This design was run with modified .lib files in place of the original ASAP7 PDK's. Gate delays, capacitances and power were changed (see the excerpt below), so these are not the results of the original ASAP7. The PDK's .lef, .gds and wire RC files are unchanged.

## src/rtl/gpio_bus_arbiter_if.sv

```systemverilog
// Requester-side bus of the GPIO arbiter.
// All requesters share one packed bundle; requester k owns bit k of req/we/ack and the
// k-th ADDR_W / DATA_W slice of addr/wdata.
//   master modport : requesters drive req/we/addr/wdata and observe ack/err/rdata
//   slave modport  : the arbiter observes the requests and drives ack/err/rdata
interface gpio_bus_arbiter_if #(
  parameter int unsigned NUM_REQ = 2,
  parameter int unsigned ADDR_W  = 8,
  parameter int unsigned DATA_W  = 32
) ();
  logic [NUM_REQ-1:0]        req;
  logic [NUM_REQ-1:0]        we;
  logic [NUM_REQ*ADDR_W-1:0] addr;
  logic [NUM_REQ*DATA_W-1:0] wdata;
  logic [NUM_REQ-1:0]        ack;
  logic                      err;
  logic [DATA_W-1:0]         rdata;

  modport master (
    output req,
    output we,
    output addr,
    output wdata,
    input  ack,
    input  err,
    input  rdata
  );

  modport slave (
    input  req,
    input  we,
    input  addr,
    input  wdata,
    output ack,
    output err,
    output rdata
  );
endinterface

```

## src/rtl/gpio_bus_arbiter.sv

```systemverilog
// Round-robin arbiter sharing the GPIO register bus between NUM_REQ masters.
// One transaction at a time: IDLE -> ACCESS -> RESP -> IDLE, or IDLE -> RESP when the
// block select addr[7:5] does not decode to one of the five GPIO blocks.
// Ports:
//   clk, rst_n          clock, asynchronous active-low reset
//   bus (slave)         requester bundle: req/we/addr/wdata in, ack/err/rdata out
//   busy_o              high whenever the FSM is not idle
//   gpio*_sel_o         one-hot block selects (A, B, C, switches, LEDs), ACCESS only
//   peri_we_o           write strobe, ACCESS only
//   peri_addr_o         register offset addr[4:0], ACCESS only
//   peri_wdata_o        write data, ACCESS only
//   peri_rdata_i        read data from gpio_top, valid the cycle after the select
module gpio_bus_arbiter #(
  parameter int unsigned NUM_REQ = 2,
  parameter int unsigned ADDR_W  = 8,
  parameter int unsigned DATA_W  = 32
) (
  input  logic              clk,
  input  logic              rst_n,
  gpio_bus_arbiter_if.slave bus,
  output logic              busy_o,
  output logic              gpioA_sel_o,
  output logic              gpioB_sel_o,
  output logic              gpioC_sel_o,
  output logic              gpsw_sel_o,
  output logic              gpled_sel_o,
  output logic              peri_we_o,
  output logic [4:0]        peri_addr_o,
  output logic [DATA_W-1:0] peri_wdata_o,
  input  logic [DATA_W-1:0] peri_rdata_i
);

  localparam int unsigned IdxW = (NUM_REQ > 1) ? $clog2(NUM_REQ) : 1;

  localparam logic [IdxW:0]        NumReqW = (IdxW + 1)'(NUM_REQ);
  localparam logic [IdxW-1:0]      LastIdx = IdxW'(NUM_REQ - 1);
  localparam logic [NUM_REQ-1:0]   OneReq  = {{(NUM_REQ - 1){1'b0}}, 1'b1};
  localparam logic [4:0]           OneSel  = 5'b00001;
  localparam logic [2:0]           LastBlk = 3'd4;

  typedef enum logic [1:0] {
    StIdle,
    StAccess,
    StResp
  } state_e;

  state_e              state_q;
  logic [IdxW-1:0]     rr_q;
  logic [IdxW-1:0]     win_q;
  logic                we_q;
  logic                err_q;
  logic [NUM_REQ-1:0]  ack_q;
  logic [4:0]          sel_q;
  logic                peri_we_q;
  logic [4:0]          peri_addr_q;
  logic [DATA_W-1:0]   peri_wdata_q;

  // Per-requester views of the packed request fields.
  logic [ADDR_W-1:0] addr_arr  [NUM_REQ];
  logic [DATA_W-1:0] wdata_arr [NUM_REQ];

  for (genvar g = 0; g < NUM_REQ; g++) begin : g_unpack
    assign addr_arr[g]  = bus.addr[g*ADDR_W +: ADDR_W];
    assign wdata_arr[g] = bus.wdata[g*DATA_W +: DATA_W];
  end

  // Round-robin search: first set req bit at rr_q, rr_q+1, ... wrapping at NUM_REQ.
  logic            win_found;
  logic [IdxW-1:0] win_idx;
  logic [IdxW:0]   cand;

  always_comb begin
    win_found = 1'b0;
    win_idx   = '0;
    cand      = '0;
    for (int unsigned i = 0; i < NUM_REQ; i++) begin
      cand = {1'b0, rr_q} + (IdxW + 1)'(i);
      if (cand >= NumReqW) begin
        cand = cand - NumReqW;
      end
      if (!win_found && bus.req[cand[IdxW-1:0]]) begin
        win_found = 1'b1;
        win_idx   = cand[IdxW-1:0];
      end
    end
  end

  logic              win_we;
  logic [ADDR_W-1:0] win_addr;
  logic [DATA_W-1:0] win_wdata;
  logic [2:0]        win_blk;
  logic [IdxW-1:0]   rr_next;

  always_comb begin
    win_we    = bus.we[win_idx];
    win_addr  = addr_arr[win_idx];
    win_wdata = wdata_arr[win_idx];
    win_blk   = win_addr[7:5];
    rr_next   = (win_idx == LastIdx) ? '0 : win_idx + 1'b1;
  end

  // Single-process FSM; every bus-facing output except rdata is a register.
  always_ff @(posedge clk or negedge rst_n) begin
    if (!rst_n) begin
      state_q      <= StIdle;
      rr_q         <= '0;
      win_q        <= '0;
      we_q         <= 1'b0;
      err_q        <= 1'b0;
      ack_q        <= '0;
      sel_q        <= '0;
      peri_we_q    <= 1'b0;
      peri_addr_q  <= '0;
      peri_wdata_q <= '0;
    end else begin
      unique case (state_q)
        StIdle: begin
          if (win_found) begin
            win_q <= win_idx;
            we_q  <= win_we;
            rr_q  <= rr_next;
            if (win_blk <= LastBlk) begin
              state_q      <= StAccess;
              err_q        <= 1'b0;
              sel_q        <= OneSel << win_blk;
              peri_we_q    <= win_we;
              peri_addr_q  <= win_addr[4:0];
              peri_wdata_q <= win_wdata;
            end else begin
              // Undecoded block: no peripheral access, answer straight away.
              state_q <= StResp;
              err_q   <= 1'b1;
              ack_q   <= OneReq << win_idx;
            end
          end
        end
        StAccess: begin
          state_q      <= StResp;
          ack_q        <= OneReq << win_q;
          sel_q        <= '0;
          peri_we_q    <= 1'b0;
          peri_addr_q  <= '0;
          peri_wdata_q <= '0;
        end
        StResp: begin
          state_q <= StIdle;
          ack_q   <= '0;
          err_q   <= 1'b0;
        end
        default: begin
          state_q <= StIdle;
        end
      endcase
    end
  end

  // Read data arrives from gpio_top during RESP, so it is forwarded rather than registered.
  logic [DATA_W-1:0] rdata;

  always_comb begin
    rdata = '0;
    if (state_q == StResp && !we_q && !err_q) begin
      rdata = peri_rdata_i;
    end
  end

  assign bus.ack   = ack_q;
  assign bus.err   = err_q;
  assign bus.rdata = rdata;

  assign busy_o       = (state_q != StIdle);
  assign gpioA_sel_o  = sel_q[0];
  assign gpioB_sel_o  = sel_q[1];
  assign gpioC_sel_o  = sel_q[2];
  assign gpsw_sel_o   = sel_q[3];
  assign gpled_sel_o  = sel_q[4];
  assign peri_we_o    = peri_we_q;
  assign peri_addr_o  = peri_addr_q;
  assign peri_wdata_o = peri_wdata_q;

endmodule

```

## src/flat_wrapper.sv

```systemverilog
// flat-port wrapper written by rule: the top's interface ports become plain ports
module gpio_bus_arbiter_flat 
#(
  parameter int unsigned NUM_REQ = 2,
  parameter int unsigned ADDR_W  = 8,
  parameter int unsigned DATA_W  = 32
)
  (clk, rst_n, busy_o, gpioA_sel_o, gpioB_sel_o, gpioC_sel_o, gpsw_sel_o, gpled_sel_o, peri_we_o, peri_addr_o, peri_wdata_o, peri_rdata_i, bus_req, bus_we, bus_addr, bus_wdata, bus_ack, bus_err, bus_rdata);
  gpio_bus_arbiter_if #(.NUM_REQ(NUM_REQ), .ADDR_W(ADDR_W), .DATA_W(DATA_W)) bus_i ();
  input  logic clk;
  input  logic rst_n;
  output logic busy_o;
  output logic gpioA_sel_o;
  output logic gpioB_sel_o;
  output logic gpioC_sel_o;
  output logic gpsw_sel_o;
  output logic gpled_sel_o;
  output logic peri_we_o;
  output logic [4:0] peri_addr_o;
  output logic [DATA_W-1:0] peri_wdata_o;
  input  logic [DATA_W-1:0] peri_rdata_i;
  input wire logic [$bits(bus_i.req)-1:0] bus_req;
  input wire logic [$bits(bus_i.we)-1:0] bus_we;
  input wire logic [$bits(bus_i.addr)-1:0] bus_addr;
  input wire logic [$bits(bus_i.wdata)-1:0] bus_wdata;
  output wire logic [$bits(bus_i.ack)-1:0] bus_ack;
  output wire logic [$bits(bus_i.err)-1:0] bus_err;
  output wire logic [$bits(bus_i.rdata)-1:0] bus_rdata;
  assign bus_i.req = bus_req;
  assign bus_i.we = bus_we;
  assign bus_i.addr = bus_addr;
  assign bus_i.wdata = bus_wdata;
  assign bus_ack = bus_i.ack;
  assign bus_err = bus_i.err;
  assign bus_rdata = bus_i.rdata;
  gpio_bus_arbiter #(.NUM_REQ(NUM_REQ), .ADDR_W(ADDR_W), .DATA_W(DATA_W)) u_core (.clk(clk), .rst_n(rst_n), .bus(bus_i), .busy_o(busy_o), .gpioA_sel_o(gpioA_sel_o), .gpioB_sel_o(gpioB_sel_o), .gpioC_sel_o(gpioC_sel_o), .gpsw_sel_o(gpsw_sel_o), .gpled_sel_o(gpled_sel_o), .peri_we_o(peri_we_o), .peri_addr_o(peri_addr_o), .peri_wdata_o(peri_wdata_o), .peri_rdata_i(peri_rdata_i));
endmodule
```

## config.mk

```make
export PLATFORM = asap7
export DESIGN_NAME = gpio_bus_arbiter_flat
export DESIGN_NICKNAME = d
export VERILOG_FILES = /design/src/rtl/gpio_bus_arbiter_if.sv /design/src/rtl/gpio_bus_arbiter.sv /design/src/flat_wrapper.sv
export SDC_FILE = /design/constraint.sdc
export NUM_CORES = 1
export LEC_CHECK = 0
export ABC_CLOCK_PERIOD_IN_PS = 573
export BC_NLDM_LIB_FILES = /design/modified/asap7sc7p5t_AO_RVT_FF_nldm_211120.lib /design/modified/asap7sc7p5t_INVBUF_RVT_FF_nldm_220122.lib /design/modified/asap7sc7p5t_OA_RVT_FF_nldm_211120.lib /design/modified/asap7sc7p5t_SIMPLE_RVT_FF_nldm_211120.lib /design/modified/asap7sc7p5t_SEQ_RVT_FF_nldm_220123.lib
export BUFFER_PORTS_ARGS = -buffer_cell BUFx2_ASAP7_75t_R
export CORE_ASPECT_RATIO = 0.5
export CORE_MARGIN = 0.5
export CORE_UTILIZATION = 40
export CORNER = BC
export CTS_CLUSTER_DIAMETER = 8
export DETAILED_ROUTE_END_ITERATION = 16
export MAX_ROUTING_LAYER = M5
export PLACE_DENSITY = 0.83
export SYNTH_ARGS = -nofsm -noshare
export SYNTH_HDL_FRONTEND = slang
export SYNTH_SLANG_ARGS = --single-unit
export TNS_END_PERCENT = 1
```

## constraint.sdc

```tcl
# times in ps, capacitances in fF
create_clock -name clk -period 573 [get_ports clk]
set_input_delay 114.6 -clock clk [delete_from_list [all_inputs] [get_ports clk]]
set_output_delay 114.6 -clock clk [all_outputs]
set_load 1 [all_outputs]
```

## asap7_excerpts/config.mk

```make
# From asap7/config.mk (excerpt)
# The design's config.mk overrides what is set with ?=.
export DONT_USE_CELLS          = *x1p*_ASAP7* *xp*_ASAP7*
export DONT_USE_CELLS          += SDF* ICG*
export IO_PLACER_H             ?= M4
export IO_PLACER_V             ?= M5
export MIN_ROUTING_LAYER       ?= M2
export MIN_CLK_ROUTING_LAYER   ?= M4
export MAX_ROUTING_LAYER       ?= M7
```

## asap7_excerpts/tech.lef

```lef
# From asap7/lef/asap7_tech_1x_201209.lef (excerpt)
LAYER M1
  TYPE ROUTING ;
  DIRECTION VERTICAL ;
  PITCH 0.036 ;
  WIDTH 0.018 ;
END M1
LAYER M2
  TYPE ROUTING ;
  DIRECTION HORIZONTAL ;
  WIDTH 0.018 ;
  PITCH 0.045 0.036 ;
END M2
LAYER M3
  TYPE ROUTING ;
  DIRECTION VERTICAL ;
  PITCH 0.036 ;
  WIDTH 0.018 ;
END M3
LAYER M4
  TYPE ROUTING ;
  DIRECTION HORIZONTAL ;
  PITCH 0.048 ;
  WIDTH 0.024 ;
END M4
LAYER M5
  TYPE ROUTING ;
  DIRECTION VERTICAL ;
  PITCH 0.048 ;
  WIDTH 0.024 ;
END M5
LAYER M6
  TYPE ROUTING ;
  DIRECTION HORIZONTAL ;
  PITCH 0.064 ;
  WIDTH 0.032 ;
END M6
LAYER M7
  TYPE ROUTING ;
  DIRECTION VERTICAL ;
  PITCH 0.064 ;
  WIDTH 0.032 ;
  TYPE ROUTING ;
  DIRECTION VERTICAL ;
END M7
# From asap7/lef/asap7sc7p5t_28_R_1x_220121a.lef (excerpt)
SITE asap7sc7p5t
  CLASS CORE ;
  SIZE 0.054 BY 0.270 ;
END asap7sc7p5t
```

## asap7_excerpts/setRC.tcl

```tcl
# From asap7/setRC.tcl (excerpt)
# Resistance in kohm and capacitance in fF, per um of wire. Final timing uses extracted values instead.
set_layer_rc -layer M2 -resistance 4.62311E-02 -capacitance 1.84542E-01
set_layer_rc -layer M3 -resistance 3.63251E-02 -capacitance 1.53955E-01
set_layer_rc -layer M4 -resistance 2.03083E-02 -capacitance 1.89434E-01
set_layer_rc -layer M5 -resistance 1.93005E-02 -capacitance 1.71593E-01
set_layer_rc -layer M6 -resistance 1.18619E-02 -capacitance 1.76146E-01
set_layer_rc -layer M7 -resistance 1.25311E-02 -capacitance 1.47030E-01
set_wire_rc -signal -resistance 3.23151E-02 -capacitance 1.73323E-01
set_wire_rc -clock -resistance 5.13971E-02 -capacitance 1.44549E-01
```

## asap7_excerpts/modified/cells.lib

```liberty
/* Modified .lib (not the original ASAP7 values) */
/* An excerpt, not the whole library; the values are the modified ones that the flow read. Cells:
   for some kinds of gate, the type with the most instances after synthesis (run 1). It also covers
   part of the worst setup path after layout (run 1). Some of that path's arcs have their delay
   table, with only the index points near the path's slews and loads. Further tables are examples,
   with their first few index points only. All files have the units and conditions of the first.
   Other cells, attributes and tables are omitted. */
/* /design/modified/asap7sc7p5t_AO_RVT_FF_nldm_211120.lib (modified) */
library (asap7sc7p5t_AO_RVT_FF_nldm_211120) {
  delay_model : table_lookup;
  capacitive_load_unit (1,ff);
  leakage_power_unit : "1pW";
  time_unit : "1ps";
  voltage_unit : "1V";
  input_threshold_pct_fall : 50;
  input_threshold_pct_rise : 50;
  nom_voltage : 0.77;
  output_threshold_pct_fall : 50;
  output_threshold_pct_rise : 50;
  slew_lower_threshold_pct_fall : 10;
  slew_lower_threshold_pct_rise : 10;
  slew_upper_threshold_pct_fall : 90;
  slew_upper_threshold_pct_rise : 90;
  lu_table_template (delay_template_7x7_x1) {
    variable_1 : input_net_transition;
    variable_2 : total_output_net_capacitance;
  }
  power_lut_template (power_template_7x7_x1) {
    variable_1 : input_transition_time;
    variable_2 : total_output_net_capacitance;
  }
  cell (AO21x1_ASAP7_75t_R) {
    area : 0.08748;
    leakage_power () {
      value : 45.1083;
    }
    pin (Y) {
      direction : output;
      function : "(A1 * A2) + (B)";
      timing () {
        related_pin : "A1";
        timing_sense : positive_unate;
        timing_type : combinational;
        cell_rise (delay_template_7x7_x1) {
          index_1 ("5, 10, 20");
          index_2 ("0.72, 1.44, 2.88");
          values ( \
            "20.181, 23.904, 30.5724", \
            "21.618, 25.347, 32.0066", \
            "23.9971, 27.7944, 34.5248" \
          );
        }
      }
      internal_power () {
        related_pin : "B";
        when : "(!A1 * !A2)";
        rise_power (power_template_7x7_x1) {
          index_1 ("5, 10, 20");
          index_2 ("0.72, 1.44, 2.88");
          values ( \
            "0.246635, 0.258238, 0.2683", \
            "0.234792, 0.24434, 0.254755", \
            "0.227858, 0.236513, 0.247512" \
          );
        }
      }
    }
    pin (A1) {
      direction : input;
      capacitance : 0.700609;
    }
    pin (A2) {
      direction : input;
      capacitance : 0.716615;
    }
    pin (B) {
      direction : input;
      capacitance : 0.716943;
    }
  }
}
/* /design/modified/asap7sc7p5t_INVBUF_RVT_FF_nldm_220122.lib (modified) */
library (asap7sc7p5t_INVBUF_RVT_FF_nldm_211120) {
  lu_table_template (delay_template_7x7_x1) {
    variable_1 : input_net_transition;
    variable_2 : total_output_net_capacitance;
  }
  cell (BUFx2_ASAP7_75t_R) {
    area : 0.0729;
    leakage_power () {
      value : 40.0102;
    }
    pin (Y) {
      direction : output;
      function : "A";
      timing () {
        related_pin : "A";
        timing_sense : positive_unate;
        timing_type : combinational;
        cell_rise (delay_template_7x7_x1) {
          index_1 ("10, 20");
          index_2 ("1.44, 2.88");
          values ( \
            "16.5312, 19.1842", \
            "19.6739, 22.3102" \
          );
        }
      }
    }
    pin (A) {
      direction : input;
      capacitance : 0.496256;
    }
  }
  cell (INVx1_ASAP7_75t_R) {
    area : 0.04374;
    leakage_power () {
      value : 31.9639;
    }
    pin (Y) {
      direction : output;
      function : "!A";
      timing () {
        related_pin : "A";
        timing_sense : negative_unate;
        timing_type : combinational;
        cell_rise (delay_template_7x7_x1) {
          index_1 ("20, 40, 80");
          index_2 ("1.44, 2.88");
          values ( \
            "12.479, 17.3602", \
            "16.6171, 23.156", \
            "22.4534, 31.1699" \
          );
        }
      }
    }
    pin (A) {
      direction : input;
      capacitance : 0.615344;
    }
  }
}
/* /design/modified/asap7sc7p5t_OA_RVT_FF_nldm_211120.lib (modified) */
library (asap7sc7p5t_OA_RVT_FF_nldm_211120) {
  lu_table_template (delay_template_7x7_x1) {
    variable_1 : input_net_transition;
    variable_2 : total_output_net_capacitance;
  }
  cell (OA21x2_ASAP7_75t_R) {
    area : 0.10206;
    leakage_power () {
      value : 99.4501;
    }
    pin (Y) {
      direction : output;
      function : "(A1 * B) + (A2 * B)";
      timing () {
        related_pin : "A1";
        timing_sense : positive_unate;
        timing_type : combinational;
        cell_rise (delay_template_7x7_x1) {
          index_1 ("5, 10, 20");
          index_2 ("1.44, 2.88");
          values ( \
            "21.6187, 25.1166", \
            "23.6388, 27.1375", \
            "27.5118, 30.9745" \
          );
        }
      }
    }
    pin (A1) {
      direction : input;
      capacitance : 0.667826;
    }
    pin (A2) {
      direction : input;
      capacitance : 0.700369;
    }
    pin (B) {
      direction : input;
      capacitance : 0.687227;
    }
  }
}
/* /design/modified/asap7sc7p5t_SIMPLE_RVT_FF_nldm_211120.lib (modified) */
library (asap7sc7p5t_SIMPLE_RVT_FF_nldm_250407) {
  lu_table_template (delay_template_7x7) {
    variable_1 : input_net_transition;
    variable_2 : total_output_net_capacitance;
  }
  power_lut_template (power_template_7x7) {
    variable_1 : input_transition_time;
    variable_2 : total_output_net_capacitance;
  }
  cell (AND2x2_ASAP7_75t_R) {
    area : 0.08748;
    pin (Y) {
      direction : output;
      function : "(A * B)";
      timing () {
        related_pin : "B";
        timing_sense : positive_unate;
        timing_type : combinational;
        cell_rise (delay_template_7x7) {
          index_1 ("160, 320");
          index_2 ("1.44, 2.88, 5.76");
          values ( \
            "42.916, 46.6599, 52.7108", \
            "50.989, 55.2559, 61.7987" \
          );
        }
      }
    }
    pin (A) {
      direction : input;
      capacitance : 0.446766;
    }
    pin (B) {
      direction : input;
      capacitance : 0.455839;
    }
  }
  cell (AND3x1_ASAP7_75t_R) {
    area : 0.08748;
    cell_leakage_power : 34.8204;
    leakage_power () {
      value : 34.8204;
    }
    pin (Y) {
      direction : output;
      function : "(A * B * C)";
      internal_power () {
        related_pin : "C";
        rise_power (power_template_7x7) {
          index_1 ("5, 10");
          index_2 ("0.72, 1.44");
          values ( \
            "0.383852, 0.394277", \
            "0.372534, 0.382846" \
          );
        }
      }
    }
    pin (A) {
      direction : input;
      capacitance : 0.516124;
    }
    pin (B) {
      direction : input;
      capacitance : 0.483833;
    }
    pin (C) {
      direction : input;
      capacitance : 0.509879;
    }
  }
  cell (NAND2x1_ASAP7_75t_R) {
    area : 0.08748;
    cell_leakage_power : 44.5439;
    leakage_power () {
      value : 44.5439;
    }
    pin (Y) {
      direction : output;
      function : "(!A) + (!B)";
      timing () {
        related_pin : "A";
        timing_sense : negative_unate;
        timing_type : combinational;
        cell_rise (delay_template_7x7) {
          index_1 ("5, 10, 20");
          index_2 ("0.72, 1.44, 2.88");
          values ( \
            "8.68553, 10.9281, 15.2872", \
            "10.5213, 12.7772, 17.166", \
            "13.7696, 16.4538, 21.0157" \
          );
        }
      }
    }
    pin (A) {
      direction : input;
      capacitance : 0.895553;
    }
    pin (B) {
      direction : input;
      capacitance : 0.896856;
    }
  }
  cell (NOR2x1_ASAP7_75t_R) {
    area : 0.08748;
    cell_leakage_power : 29.3587;
    leakage_power () {
      value : 29.3587;
    }
    pin (Y) {
      direction : output;
      function : "(!A * !B)";
      timing () {
        related_pin : "A";
        timing_sense : negative_unate;
        timing_type : combinational;
        cell_rise (delay_template_7x7) {
          index_1 ("5, 10, 20");
          index_2 ("0.72, 1.44");
          values ( \
            "7.55087, 9.65316", \
            "8.90717, 11.0766", \
            "10.6545, 13.241" \
          );
        }
      }
    }
    pin (A) {
      direction : input;
      capacitance : 1.05676;
    }
    pin (B) {
      direction : input;
      capacitance : 1.07106;
    }
  }
  cell (OR3x1_ASAP7_75t_R) {
    area : 0.08748;
    cell_leakage_power : 57.5173;
    leakage_power () {
      value : 57.5173;
    }
    pin (Y) {
      direction : output;
      function : "(A) + (B) + (C)";
      timing () {
        related_pin : "A";
        timing_sense : positive_unate;
        timing_type : combinational;
        cell_rise (delay_template_7x7) {
          index_1 ("5, 10");
          index_2 ("0.72, 1.44, 2.88");
          values ( \
            "12.4819, 15.0826, 19.9572", \
            "14.2403, 16.8443, 21.7282" \
          );
        }
      }
    }
    pin (A) {
      direction : input;
      capacitance : 0.627547;
    }
    pin (B) {
      direction : input;
      capacitance : 0.58866;
    }
    pin (C) {
      direction : input;
      capacitance : 0.620417;
    }
  }
  cell (TIEHIx1_ASAP7_75t_R) {
    area : 0.04374;
    cell_leakage_power : 0.510259;
    leakage_power () {
      value : 0.510259;
    }
    pin (H) {
      direction : output;
      function : "1";
    }
  }
}
/* /design/modified/asap7sc7p5t_SEQ_RVT_FF_nldm_220123.lib (modified) */
library (asap7sc7p5t_SEQ_RVT_FF_nldm_220123) {
  lu_table_template (delay_template_7x7) {
    variable_1 : input_net_transition;
    variable_2 : total_output_net_capacitance;
  }
  power_lut_template (passive_power_template_7x1) {
    variable_1 : input_transition_time;
  }
  cell (DFFASRHQNx1_ASAP7_75t_R) {
    area : 0.37908;
    leakage_power () {
      value : 127.75;
    }
    pin (QN) {
      direction : output;
      function : "IQN";
      timing () {
        related_pin : "CLK";
        timing_sense : non_unate;
        timing_type : rising_edge;
        cell_fall (delay_template_7x7) {
          index_1 ("20, 40");
          index_2 ("2.88, 5.76, 11.52");
          values ( \
            "49.5661, 58.9081, 73.9746", \
            "53.5796, 62.9291, 78.0049" \
          );
        }
      }
    }
    pin (CLK) {
      direction : input;
      capacitance : 0.447805;
      internal_power () {
        when : "(!D * !RESETN * !SETN * !QN)";
        rise_power (passive_power_template_7x1) {
          index_1 ("5, 10, 20");
          values ( \
            "0.625515, 0.616464, 0.607698" \
          );
        }
      }
    }
    pin (D) {
      direction : input;
      capacitance : 0.554852;
    }
    pin (RESETN) {
      direction : input;
      capacitance : 0.714589;
    }
    pin (SETN) {
      direction : input;
      capacitance : 1.03637;
    }
    ff (IQN,IQNN) {
      clear : "!SETN";
      clocked_on : "CLK";
      next_state : "!D";
      preset : "!RESETN";
    }
  }
}
```

(results with the modified .lib)
**Yosys cells after proc, flatten, opt, wreduce, memory -nomap -nowiden**

Cells that the tools add are included.
Widths: inputs -> output; s select.

- Bits in registers: 51
- Output and inout port bits: 79
- Input bits: 118

- Bitwise gates (word level): 1
- Equal/unequal tests: 5
- Reduce and logical (&&, ||, !) cells: 15
- Add/subtract/negate cells: 4
- Order comparisons: 7
- Multiplexer cells: 41
- Shift operators: 3

Operators by type and width:

| operator | number |
|---|---|
| $mux 32 | 6 |
| $pmux 32 s2 | 1 |
| $mux 8 | 3 |
| $mux 5 | 4 |
| $pmux 5 s2 | 2 |
| $mux 1 | 17 |
| $mux 2 | 4 |
| $lt 1x2->1 const B | 3 |
| $pmux 2 s3 | 1 |
| $reduce_and 3->1 | 2 |
| $reduce_bool 2->1 | 3 |
| $shl 1x3->5 const A | 1 |
| $ge 2x2->1 const B | 2 |
| $ne 2x1->1 const B | 2 |
| $pmux 1 s2 | 2 |
| $pmux 2 s2 | 1 |
| $reduce_and 2->1 | 2 |
| $shl 1x1->2 const A | 2 |
| $le 3x3->1 const B | 1 |
| $logic_and 1x1->1 | 3 |
| $logic_not 1->1 | 3 |
| $reduce_bool 3->1 | 1 |
| $add 1x1->2 const B | 1 |
| $eq 2x1->1 const B | 1 |
| 7 further kinds | 8 |

**Longest topological paths before layout**

Gate-level depths: netlist (run 1).

- Word-level depth: 16
- Mapped depth: 6
- Mapped depth without buffers: 5

**Worst setup path after synthesis (run 1)**

OpenSTA, ideal clock, no wires.

- Path kind: input to register
- Start: input bus_addr[6]
- End: register u_core.peri_wdata_q[24], in the netlist u_core.peri_wdata_o[24]
- Path buffers: 1
- Arrival: 293.7 ps
- Stages on the path: 6
- Required time: 566.3 ps
- Slack: 272.7 ps
- Path through: OR2x6 -> OA211x2 -> OR2x6 -> OA21x2 -> BUFx6f -> AO32x1

- Word-level cells in the longest chain between the ends: 6

Ends and longest elaborated chain:

| what | RTL line | source |
|---|---|---|
| start, declared | flat_wrapper.sv:24 | `input wire logic [$bits(bus_i.addr)-1:0] bus_addr;` |
| $mux 8 (implied by the code) (3 in series) | gpio_bus_arbiter.sv:96 | `win_addr = addr_arr[win_idx];` |
| $le 3x3->1 | gpio_bus_arbiter.sv:122 | `if (win_blk <= LastBlk) begin` |
| $ne 2x1->1 (no source line) | -- |  |
| $reduce_and 3->1 (no source line) | -- |  |
| end signal, assigned | gpio_bus_arbiter.sv:128 | `peri_wdata_q <= win_wdata;` |
| end, declared | gpio_bus_arbiter.sv:56 | `logic [DATA_W-1:0] peri_wdata_q;` |

Every way passes these cells. The select of a mux whose other input is x is not followed.
A chain may end at the register's enable or synchronous reset.

**Worst setup path in the final report (run 1)**

- Start: register u_core.state_q[1]
- End: output bus_rdata[9]

- Word-level cells in the longest chain between the ends: 4

Ends and longest elaborated chain:

| what | RTL line | source |
|---|---|---|
| start, declared | gpio_bus_arbiter.sv:47 | `state_e state_q;` |
| start signal, assigned | gpio_bus_arbiter.sv:105 | `state_q <= StIdle;` |
| start signal, assigned | gpio_bus_arbiter.sv:123 | `state_q <= StAccess;` |
| start signal, assigned | gpio_bus_arbiter.sv:131 | `state_q <= StResp;` |
| $eq 2x2->1 | gpio_bus_arbiter.sv:162 | `if (state_q == StResp && !we_q && !err_q) begin` |
| $logic_and 1x1->1 (2 in series) | gpio_bus_arbiter.sv:162 |  |
| $mux 32 | gpio_bus_arbiter.sv:162 |  |
| end, declared | flat_wrapper.sv:28 | `output wire logic [$bits(bus_i.rdata)-1:0] bus_rdata;` |

Every way passes these cells.

**Use of the excerpt's cells after synthesis (run 1)**

Instances and area:

| library cell | number | area of all instances (um^2) |
|---|---|---|
| INVx1 | 53 | 2.318 |
| DFFASRHQNx1 | 51 | 19.333 |
| AO21x1 | 47 | 4.112 |
| AND3x1 | 42 | 3.674 |
| AND2x2 | 37 | 3.237 |
| BUFx2 | 26 | 1.895 |
| NAND2x1 | 8 | 0.700 |
| OA21x2 | 7 | 0.714 |
| OR3x1 | 4 | 0.350 |
| NOR2x1 | 2 | 0.175 |
| TIEHIx1 | 1 | 0.044 |
| other types (13) | 64 | 7.829 |
| all cells | 342 | 44.382 |

**Worst setup path after layout (run 1), arc by arc**

With extracted wires. A load is pins plus wire; the timer also models wire resistance, so a delay can differ from the table's value at that load.

- Path kind: register to output
- Clock arrival at the launching flip-flop: 47.7 ps

Arc by arc:

| library cell | timing arc | edge in and out | wire delay to the input (ps) | input transition (ps) | fanout | load capacitance (fF) | arc delay (ps) | output arrival (ps) |
|---|---|---|---|---|---|---|---|---|
| DFFASRHQNx1 | CLK -> QN | rise -> fall | 0.0 | 21.4 | 8 | 6.49 | 60.6 | 108.4 |
| INVx1 | A -> Y | fall -> rise | 1.0 | 44.3 | 2 | 1.77 | 18.7 | 128.1 |
| AND4x1 | D -> Y | rise -> rise | 0.1 | 23.2 | 32 | 18.33 | 93.2 | 221.4 |
| AND2x2 | B -> Y | rise -> rise | 7.6 | 161.7 | 1 | 1.21 | 42.4 | 271.4 |
| BUFx2 | A -> Y | rise -> rise | 0.2 | 15.4 | 1 | 1.22 | 17.8 | 289.4 |

- Arrival: 289.5 ps
- Required time: 458.4 ps
- Slack: 168.9 ps

(results with the modified .lib)
==> results of run 1 <==
worst paths after layout:
kind,from,endpoint,slack (ps),cells past startpoint
worst max register to register,u_core.rr_q$_DFFE_PN0P_,u_core.sel_q[0]$_DFFE_PN0P_,249,7
max in group asynchronous,rst_n,u_core.state_q[0]$_DFFE_PN0P_,436,1
worst max-delay path,u_core.state_q[1]$_DFFE_PN0P_,bus_rdata[9],169,4
min in group asynchronous,rst_n,u_core.peri_addr_o[1]$_DFFE_PN0P_,100,1
worst min register to register,u_core.win_q$_DFFE_PN0P_,u_core.win_q$_DFFE_PN0P_,40,1
worst min-delay path,u_core.win_q$_DFFE_PN0P_,u_core.win_q$_DFFE_PN0P_,40,1
layer usage:
layer | vias up | wire length (um) | GRT usage [%]
M7 | - | 0 | -
M5 | 0 | 117 | 4.53
M1 | 1596 | - | -
M2 | 2191 | 390 | 23.4
M4 | 172 | 124 | 2.03
M3 | 413 | 537 | 20.0
M6 | 0 | 0 | -
worst register-to-register path, stage by stage (launching register included):
cell	delay (ps)
DFFASRHQNx1	51
NAND2x1	19
BUFx3	36
NAND2x1	42
BUFx3	38
AO221x1	73
AOI211x1	23
OA21x2	30
flip-flops by register name (all words and copies together) (netlist names):
| signal | count |
|---|---|
| u_core.peri_wdata_o | 32 |
| u_core.peri_addr_o | 5 |
| u_core.sel_q | 5 |
| u_core.bus.ack | 2 |
| u_core.state_q | 2 |
| u_core.bus.err | 1 |
| u_core.peri_we_o | 1 |
| u_core.rr_q | 1 |
| u_core.we_q | 1 |
| u_core.win_q | 1 |
metrics by stage:
step           setup WS [ps]  hold slack [ps]  util, %  cells
2_1_floorplan            273             38.5        -    392
3_3_place_gp             165             39.5     55.8    617
3_5_place_dp             160             40.3     55.8    617
4_1_cts                  173             40.4     56.5    625
5_1_grt                  159             41.5     56.5    625
6_report                 169             40.1     56.5    625
kinds of logic after synthesis:
logic type,synth area share [%]
other,0.0986
buffers and inverters,10.8
AND/OR/NAND/NOR,21.1
AO/OA/AOI/OAI,24.4
flip-flops,43.6
power groups by stage:
stage	logic [uW]	clock network [uW]	registers, uW
2_1_floorplan	363	0	432
3_3_place_gp	489	0	439
3_5_place_dp	493	0	440
4_1_cts	494	88.4	432
5_1_grt	511	91.5	435
6_report	494	87.7	432
final cells by class:
class | instances | area [um^2]
Tap cell | 54 | 1.57
Tie cell | 51 | 2.23
Clock buffer | 8 | 0.816
Inverter | 53 | 2.32
Fill cell | 579 | 47.0
Multi-Input combinational cell | 207 | 20.2
Timing Repair Buffer | 201 | 14.7
Sequential cell | 51 | 19.3
cells in the final DEF (no fill, tap or decap):
master | synthesis | layout
OR2x2 | 1 | 1
NAND3x1 | 1 | 1
AO32x1 | 39 | 39
NOR2x1 | 2 | 2
AO21x1 | 47 | 47
OA211x2 | 2 | 2
TIEHIx1 | 1 | 51
INVx1 | 53 | 53
OR2x6 | 2 | 2
AO221x1 | 1 | 1
OAI22x1 | 1 | 1
AND2x2 | 37 | 37
AND4x1 | 4 | 4
DFFASRHQNx1 | 51 | 51
OAI21x1 | 1 | 1
BUFx4 | 0 | 5
BUFx2 | 26 | 197
AOI211x1 | 2 | 2
NAND2x1 | 8 | 8
BUFx3 | 0 | 5
BUFx4f | 0 | 2
AND3x1 | 42 | 42
OR3x1 | 4 | 4
AND5x1 | 2 | 2
OA21x2 | 7 | 7
AOI21x1 | 4 | 4
==> impl_metrics.py, run 1 <==
metrics = {
    "timing": {
        "rsz0062_at_grt": "no",
        "setup_violations": 0,
        "tns_ps": 0,
        "worstMarginPinSlew_ps": 183,
        "hold_viol_final": 0,
        "min_period_ps": 404,
        "skew_ps": 2.42,
        "fin_crit_sh_pct": 70.5,
        "fmax_ghz": 2.47,
        "report.final.slew_viol_count": 0,
        "relSlewSlack_pct": 42.8,
    },
    "grt": {
        "grt_overflow": 0,
        "grt_max_degree": 52,
        "grt_pass1_vias": 4022,
        "grt_usage_pct": 13.2,
        "grt_pass1_wl_um": 1790,
    },
    "power_and_ir_drop": {
        "power_uw": 1010,
        "switching_share_pct": 25.0,
        "p_leak_uw": 0.0173,
        "power_switching_uw": 253,
        "power_density_nw_per_um2": 16600,
        "pwr-share-comb_pct": 48.8,
        "pwr-share-seq_pct": 42.6,
        "internal_power_uw": 760,
        "clkPwrFrac_pct": 8.7,
        "ir_drop_mv": 3.99,
    },
    "cts": {
        "postCtsHoldBufs": 0,
        "clock_latency_ps": 48,
        "post-cts-setup-buffers": 0,
        "cts.clk_slew.worst_paths_ps": 21,
        "cts_sinks": 51,
        "ctsLongestPathBuffers": 2,
        "cts_tree": "done",
        "cts_resized": 0,
        "h-tree-depth": 2,
        "cts_root_buf": "BUFx4",
        "cts_made_buffers": 5,
    },
    "route": {
        "drt_iter0_drc": 123,
        "ant_nets": 0,
        "firstDrtPassIters": 4,
        "wl_um": 1170,
        "wl_per_cell_um": 1.87,
        "viasPerCell": 7.00,
        "drc": 0,
        "dr_total_vias": 4372,
    },
    "worst_setup_path": {
        "worst_path_max_delay_cell": "AND4x1",
        "path_cells": "INVx1 -> AND4x1 -> AND2x2 -> BUFx2",
        "crit_path_start_kind": "register",
        "path_delay_family": "simple AND/OR/NAND/NOR gates",
        "crit_type": "register to primary output",
        "worstPathMaxFanout": 32,
        "cp.buffers_inverters": 2,
        "arrival_ps": 290,
        "slowest_delay_ps": 93,
        "cp.required_ps": 458,
        "end_kind": "primary output",
    },
    "layout": {
        "syn_to_final_growth_pct": 37.9,
        "fin_nets": 688,
        "fin_area_um2": 61.2,
        "num_antenna_cells": 0,
        "drive_gt1_share_pct": 45.2,
    },
    "synth": {
        "ys.flop_type": "DFFASRHQNx1",
        "async_flop_share_pct": 100,
        "yosys-top-cells-count": "53 x INVx1, 51 x DFFASRHQNx1, 47 x AO21x1, 42 x AND3x1, 39 x AO32x1",
        "synth_area_leaders": "DFFASRHQNx1 44%, AO32x1 10%, AO21x1 9.3%, AND3x1 8.3%, AND2x2 7.3%",
        "synth_cell_types": 24,
        "synth_top_area_share_pct": 43.6,
        "netlist_area_um2": 44.4,
        "synth.avg_cell_area_um2": 0.130,
        "synth_seq_area_share_pct": 43.6,
        "synth.largest_area_cell": "DFFASRHQNx1",
        "synth_most_common_cell": "INVx1",
        "syn_inst": 342,
        "yosys_register_bits": 51,
        "yosysWarnings": 1,
    },
    "floorplanning": {
        "fp-row-count": 27,
        "core_area_um2": 108,
        "die_area_um2": 134,
        "io-pin-count": 197,
        "fp.dieH_um": 8.45,
        "initial_core_util_pct": 41.0,
        "die_w_um": 15.9,
    },
    "flow_run": {
        "maxCapViolations": 0,
    },
    "place": {
        "post-dp-hpwl_um": 905,
        "place.gp.congestion": 0.593,
        "placed_area_um2": 60.4,
        "port_buffers": 196,
    },
    "outcome": {
        "status": "complete, no violations",
    },
    "hold_path": {
        "hp-class": "register to register",
    },
}
(Power assumes the default switching activity.)
==> inputs of run 2 (changes only) <==
- ABC_AREA: unset -> 1
- ABC_CLOCK_PERIOD_IN_PS: 573 -> 360
- clock period: 573 -> 360 ps (I/O delays scaled with it)
(results with the modified .lib)
==> run 2 against run 1 <==
Critical path depth is the same. Final area grew 18%. Flip-flop and latch count is the same. Synthesized cell count grew 25%. Synthesized area grew 23%. Setup slack lost 150 ps. Utilization shrank 2.3 points. Count of clock-buffer cells in the layout is the same. Register-to-register slack lost 160 ps. Non-clock buffer count grew 5.
==> impl_metrics.py, run 2 <==
metrics = {
    "timing": {
        "tns_ps": 0,
        "report.final.slew_viol_count": 0,
        "hold-worst-slack_ps": 39.9,
        "setup_slack_ps": 17.3,
        "fmax_ghz": 2.92,
        "hold_viol_final": 0,
        "relSlewSlack_pct": 45.2,
        "fin_crit_sh_pct": 95.2,
        "setup_violations": 0,
        "skew_ps": 2.82,
        "worstMarginPinSlew_ps": 175,
        "rsz0062_at_grt": "no",
        "min_period_ps": 343,
    },
    "layout": {
        "fin_util_pct": 54.2,
        "final_common_cell": "BUFx2",
        "syn_to_final_growth_pct": 32.4,
        "fin_nets": 778,
        "drive_gt1_share_pct": 34.2,
        "largest_register_ffs": 32,
        "num_antenna_cells": 0,
        "layout_common_cells": "197 x BUFx2, 97 x INVx1, 79 x OAI21x1",
    },
    "synth": {
        "ys.flop_type": "DFFASRHQNx1",
        "synth_xor_area_share_pct": 0,
        "syn_inst": 427,
        "synth_compound_area_share_pct": 18.2,
        "synth_area_leaders": "DFFASRHQNx1 35%, OAI21x1 17%, NAND3x1 14%, NAND2x1 10%, INVx1 7.8%",
        "synth_top_area_share_pct": 35.4,
        "synth_comb_area_leader": "simple AND/OR/NAND/NOR gates",
        "synth.largest_area_cell": "DFFASRHQNx1",
        "yosys.area_share.simple_pct": 34.1,
        "yosys-top-cells-count": "97 x INVx1, 79 x OAI21x1, 63 x NAND2x1, 51 x DFFASRHQNx1, 48 x NAND3x1",
        "synth_most_common_cell": "INVx1",
        "synth_seq_area_share_pct": 35.4,
        "yosys_register_bits": 51,
        "synth_fa_ha_area_share_pct": 0,
        "async_flop_share_pct": 100,
        "yosysWarnings": 1,
        "synth.avg_cell_area_um2": 0.128,
        "netlist_area_um2": 54.6,
        "synth_cell_types": 21,
    },
    "power_and_ir_drop": {
        "power_density_nw_per_um2": 22400,
        "ir_drop_mv": 7.26,
        "p_leak_uw": 0.0215,
    },
    "cts": {
        "cts.clk_slew.worst_paths_ps": 21,
        "cts_tree": "done",
        "cts_sinks": 51,
        "postCtsHoldBufs": 0,
        "ctsLongestPathBuffers": 2,
        "h-tree-depth": 2,
        "cts_resized": 0,
        "cts_made_buffers": 5,
        "cts_root_buf": "BUFx4",
        "clock_latency_ps": 49,
        "post-cts-setup-buffers": 0,
    },
    "route": {
        "drc": 0,
        "dr_total_vias": 4434,
        "drt_iter0_drc": 114,
        "wl_per_cell_um": 1.60,
        "ant_nets": 0,
        "wl_um": 1150,
        "firstDrtPassIters": 4,
        "viasPerCell": 6.15,
    },
    "grt": {
        "grt_overflow": 0,
        "grt_max_degree": 52,
        "grt_pass1_vias": 4452,
        "grt_pass1_wl_um": 1890,
        "grt_usage_pct": 11.3,
    },
    "floorplanning": {
        "fp.dieH_um": 9.27,
        "core_area_um2": 133,
        "initial_core_util_pct": 41.0,
        "fp-row-count": 30,
        "die_w_um": 17.5,
        "die_area_um2": 162,
        "io-pin-count": 197,
    },
    "hold_path": {
        "hp-class": "register to register",
    },
    "flow_run": {
        "maxCapViolations": 0,
    },
    "worst_setup_path": {
        "cp.required_ps": 288,
        "end_kind": "primary output",
        "arrival_ps": 271,
        "crit_type": "register to primary output",
        "crit_path_start_kind": "register",
        "worstPathMaxFanout": 33,
    },
    "place": {
        "post-dp-hpwl_um": 960,
        "port_buffers": 196,
        "place_ws_ps": 62.6,
        "place.gp.congestion": 0.616,
    },
    "outcome": {
        "status": "complete, no violations",
    },
}
-- run 2: final timing paths --
path,start,to,slack [ps],cells past startpoint
worst min register to register,u_core.peri_wdata_o[2]$_DFFE_PN0P_,u_core.peri_wdata_o[2]$_DFFE_PN0P_,40,1
max in group asynchronous,rst_n,u_core.win_q$_DFFE_PN0P_,270,1
worst max-delay path,u_core.state_q[0]$_DFFE_PN0P_,bus_rdata[3],17,4
min in group asynchronous,rst_n,u_core.peri_wdata_o[10]$_DFFE_PN0P_,57,1
worst max register to register,u_core.rr_q$_DFFE_PN0P_,u_core.peri_wdata_o[15]$_DFFE_PN0P_,92,7
worst min-delay path,u_core.peri_wdata_o[2]$_DFFE_PN0P_,u_core.peri_wdata_o[2]$_DFFE_PN0P_,40,1
-- run 2: metrics by stage --
stage / instance area, um^2 / cells / power, uW
floorplan: 56.8 / 477 / 1270
CTS: 72.3 / 721 / 1630
global route: 72.3 / 721 / 1670
global placement: 71.5 / 713 / 1490
detailed placement: 71.5 / 713 / 1500
finish: 72.3 / 721 / 1620
-- run 2: cell type report --
class,count,area [um^2]
fill,690,61.1
multi-input combinational,247,28.6
sequential,51,19.3
timing repair buffer,206,15.3
inverter,98,4.30
tie,51,2.23
tap,60,1.75
clock buffer,8,0.816
-- run 2: worst max-delay path: stages, from the launching register on --
cell	delay, ps
DFFASRHQNx1	49
INVx1	26
NOR2x1	71
AND4x1	52
BUFx2	18
-- run 2: report_power, final --
group,internal (uW),total [uW],leakage [uW],switching (uW)
Combinational,431,823,0.0175,392
Sequential,566,658,0.00373,92.1
Clock,79.9,141,0.000275,60.8
Total,1080,1620,0.0215,545
-- run 2: cell families (layout without fill, tap and decap cells) --
logic type,Yosys count,after routing
AO/OA/AOI/OAI,86,86
flip-flops,51,51
buffers and inverters,128,312
other,1,51
AND/OR/NAND/NOR,161,161
-- run 2: metal layers --
layer | global-route usage, % | wire length, um | vias to the layer above
M5 | 3.59 | 78 | 0
M4 | 2.51 | 110 | 116
M2 | 18.2 | 388 | 2278
M6 | - | 0 | 0
M7 | - | 0 | -
M1 | - | - | 1768
M3 | 18.3 | 575 | 272
==> inputs of run 3 (changes only) <==
- BUFFER_PORTS_ARGS: -buffer_cell BUFx2_ASAP7_75t_R -> unset
- DONT_BUFFER_PORTS: unset -> 1
- PLACE_DENSITY: 0.83 -> 0.69
(results with the modified .lib)
==> run 3 against run 2 <==
Sequential share of layout area rose by 6.7 points. Wire length shrank 14%. Sequential power hardly changed. Combinational power down 23%. Register-to-register slack got worse by 4 ps. Power decreased by 14%. Maximum frequency rose by 5.5%. Critical path depth shrank 1. Via count fell by 20%. Flip-flop and latch count unchanged. Critical endpoint is now bus_rdata[17]. Setup slack better by 18 ps.
==> impl_metrics.py, run 3 (same netlist as run 2, synthesis figures left out) <==
metrics = {
    "route": {
        "ant_nets": 0,
        "wl_um": 995,
        "firstDrtPassIters": 3,
        "drc": 0,
        "wl_m4_um": 93,
        "wl_per_cell_um": 1.91,
        "m2_length_um": 353,
        "wl_m3_um": 463,
        "routed.top_layer": "M5",
        "dr_total_vias": 3546,
        "drt_iter0_drc": 75,
        "viasPerCell": 6.81,
    },
    "layout": {
        "drive_gt1_share_pct": 5.64,
        "largest_register_ffs": 32,
        "syn_to_final_growth_pct": 5.82,
        "num_antenna_cells": 0,
        "final_common_cell": "INVx1",
        "layout_common_cells": "97 x INVx1, 79 x OAI21x1, 63 x NAND2x1",
        "fin_nets": 580,
        "fin_util_pct": 43.3,
    },
    "floorplanning": {
        "die_area_um2": 162,
        "initial_core_util_pct": 41.0,
        "io-pin-count": 197,
        "core_area_um2": 133,
        "fp.dieH_um": 9.27,
        "die_w_um": 17.5,
        "fp-row-count": 30,
    },
    "cts": {
        "ctsLongestPathBuffers": 2,
        "cts_root_buf": "BUFx4",
        "cts_tree": "done",
        "clock_latency_ps": 48,
        "cts.clk_slew.worst_paths_ps": 21,
        "post-cts-setup-buffers": 0,
        "cts_sinks": 51,
        "cts_made_buffers": 5,
        "postCtsHoldBufs": 0,
        "h-tree-depth": 2,
        "cts_resized": 0,
    },
    "place": {
        "port_buffers": 0,
        "place.gp.congestion": 0.570,
        "post-dp-hpwl_um": 793,
    },
    "worst_setup_path": {
        "worst_r2r_path_depth": 7,
        "slowest_delay_ps": 74,
        "crit_path_start_kind": "register",
        "worstPathMaxFanout": 34,
        "arrival_ps": 253,
        "cp.required_ps": 288,
        "path_cells": "INVx1 -> NOR2x1 -> AND4x1",
        "crit_type": "register to primary output",
        "end_kind": "primary output",
        "worst_path_max_delay_cell": "NOR2x1",
    },
    "timing": {
        "setup_violations": 0,
        "tns_ps": 0,
        "hold_viol_final": 0,
        "rsz0062_at_grt": "no",
        "worstMarginPinSlew_ps": 170,
        "fin_crit_sh_pct": 90.3,
        "fmax_ghz": 3.08,
        "hold-worst-slack_ps": 3.33,
        "relSlewSlack_pct": 47.0,
        "min_period_ps": 325,
        "skew_ps": 2.31,
        "report.final.slew_viol_count": 0,
    },
    "grt": {
        "grt_pass1_wl_um": 1580,
        "grt_max_degree": 52,
        "grt_usage_pct": 9.64,
        "grt_pass1_vias": 3630,
        "grt_overflow": 0,
    },
    "outcome": {
        "status": "complete, no violations",
    },
    "hold_path": {
        "hp-class": "input pin to asynchronous set/reset pin",
    },
    "flow_run": {
        "maxCapViolations": 0,
    },
    "power_and_ir_drop": {
        "ir_drop_mv": 5.93,
        "power_density_nw_per_um2": 24300,
        "power_uw": 1400,
        "p_leak_uw": 0.0171,
    },
}
run 3: cell count changes in the layout (fill, tap and decap cells not counted):
cell / delta
BUFx2: -196
BUFx6f: +3
BUFx3: -5
BUFx4f: -2
run 3: worst paths after layout:
kind | startpoint | end | slack (ps)
worst max-delay path | u_core.state_q[0]$_DFFE_PN0P_ | bus_rdata[17] | 35
worst min-delay path | rst_n | u_core.bus.ack[0]$_DFFE_PN0P_ | 3
worst max register to register | u_core.rr_q$_DFFE_PN0P_ | u_core.peri_wdata_o[14]$_DFFE_PN0P_ | 88
worst min register to register | u_core.peri_wdata_o[15]$_DFFE_PN0P_ | u_core.peri_wdata_o[15]$_DFFE_PN0P_ | 40
max in group asynchronous | rst_n | u_core.peri_wdata_o[8]$_DFFE_PN0P_ | 340
min in group clk | u_core.peri_wdata_o[15]$_DFFE_PN0P_ | u_core.peri_wdata_o[15]$_DFFE_PN0P_ | 40
run 3: area by class of cell:
class	instances	area [um^2]
fillers	693	75.6
clock buffers	6	0.583
repair buffers	8	0.991
multi-input cells	247	28.6
flip-flops and latches	51	19.3
well taps	60	1.75
inverters	98	4.30
tie cells	51	2.23
run 3: metrics by stage:
stage | cells | setup slack [ps] | cell area, um^2
after global placement | 515 | 90.0 | 57.2
after CTS | 521 | 32.7 | 57.8
after floorplan | 477 | 116 | 56.8
final | 521 | 35.1 | 57.8
after global routing | 521 | 17.7 | 57.8
after detailed placement | 515 | 85.9 | 57.2
run 3: critical path, delay by kind of cell, from the launching register on:
kind                   cells  cell delay (ps)
DFF                        1               48
and+or+nand+nor            2              127
buffers and inverters      1               25
run 3: layer usage:
metal / up-vias / track usage [%]
M1: 1370 / -
M2: 1827 / 15.4
M3: 238 / 14.7
M4: 111 / 2.63
M5: 0 / 3.69
M6: 0 / -
M7: - / -
run 3: report_power, final:
group / leakage [uW] / switching, uW / total [uW] / internal [uW]
clock network: 0.000195 / 58.1 / 117 / 59.0
logic: 0.0132 / 355 / 630 / 274
registers: 0.00373 / 90.2 / 656 / 566
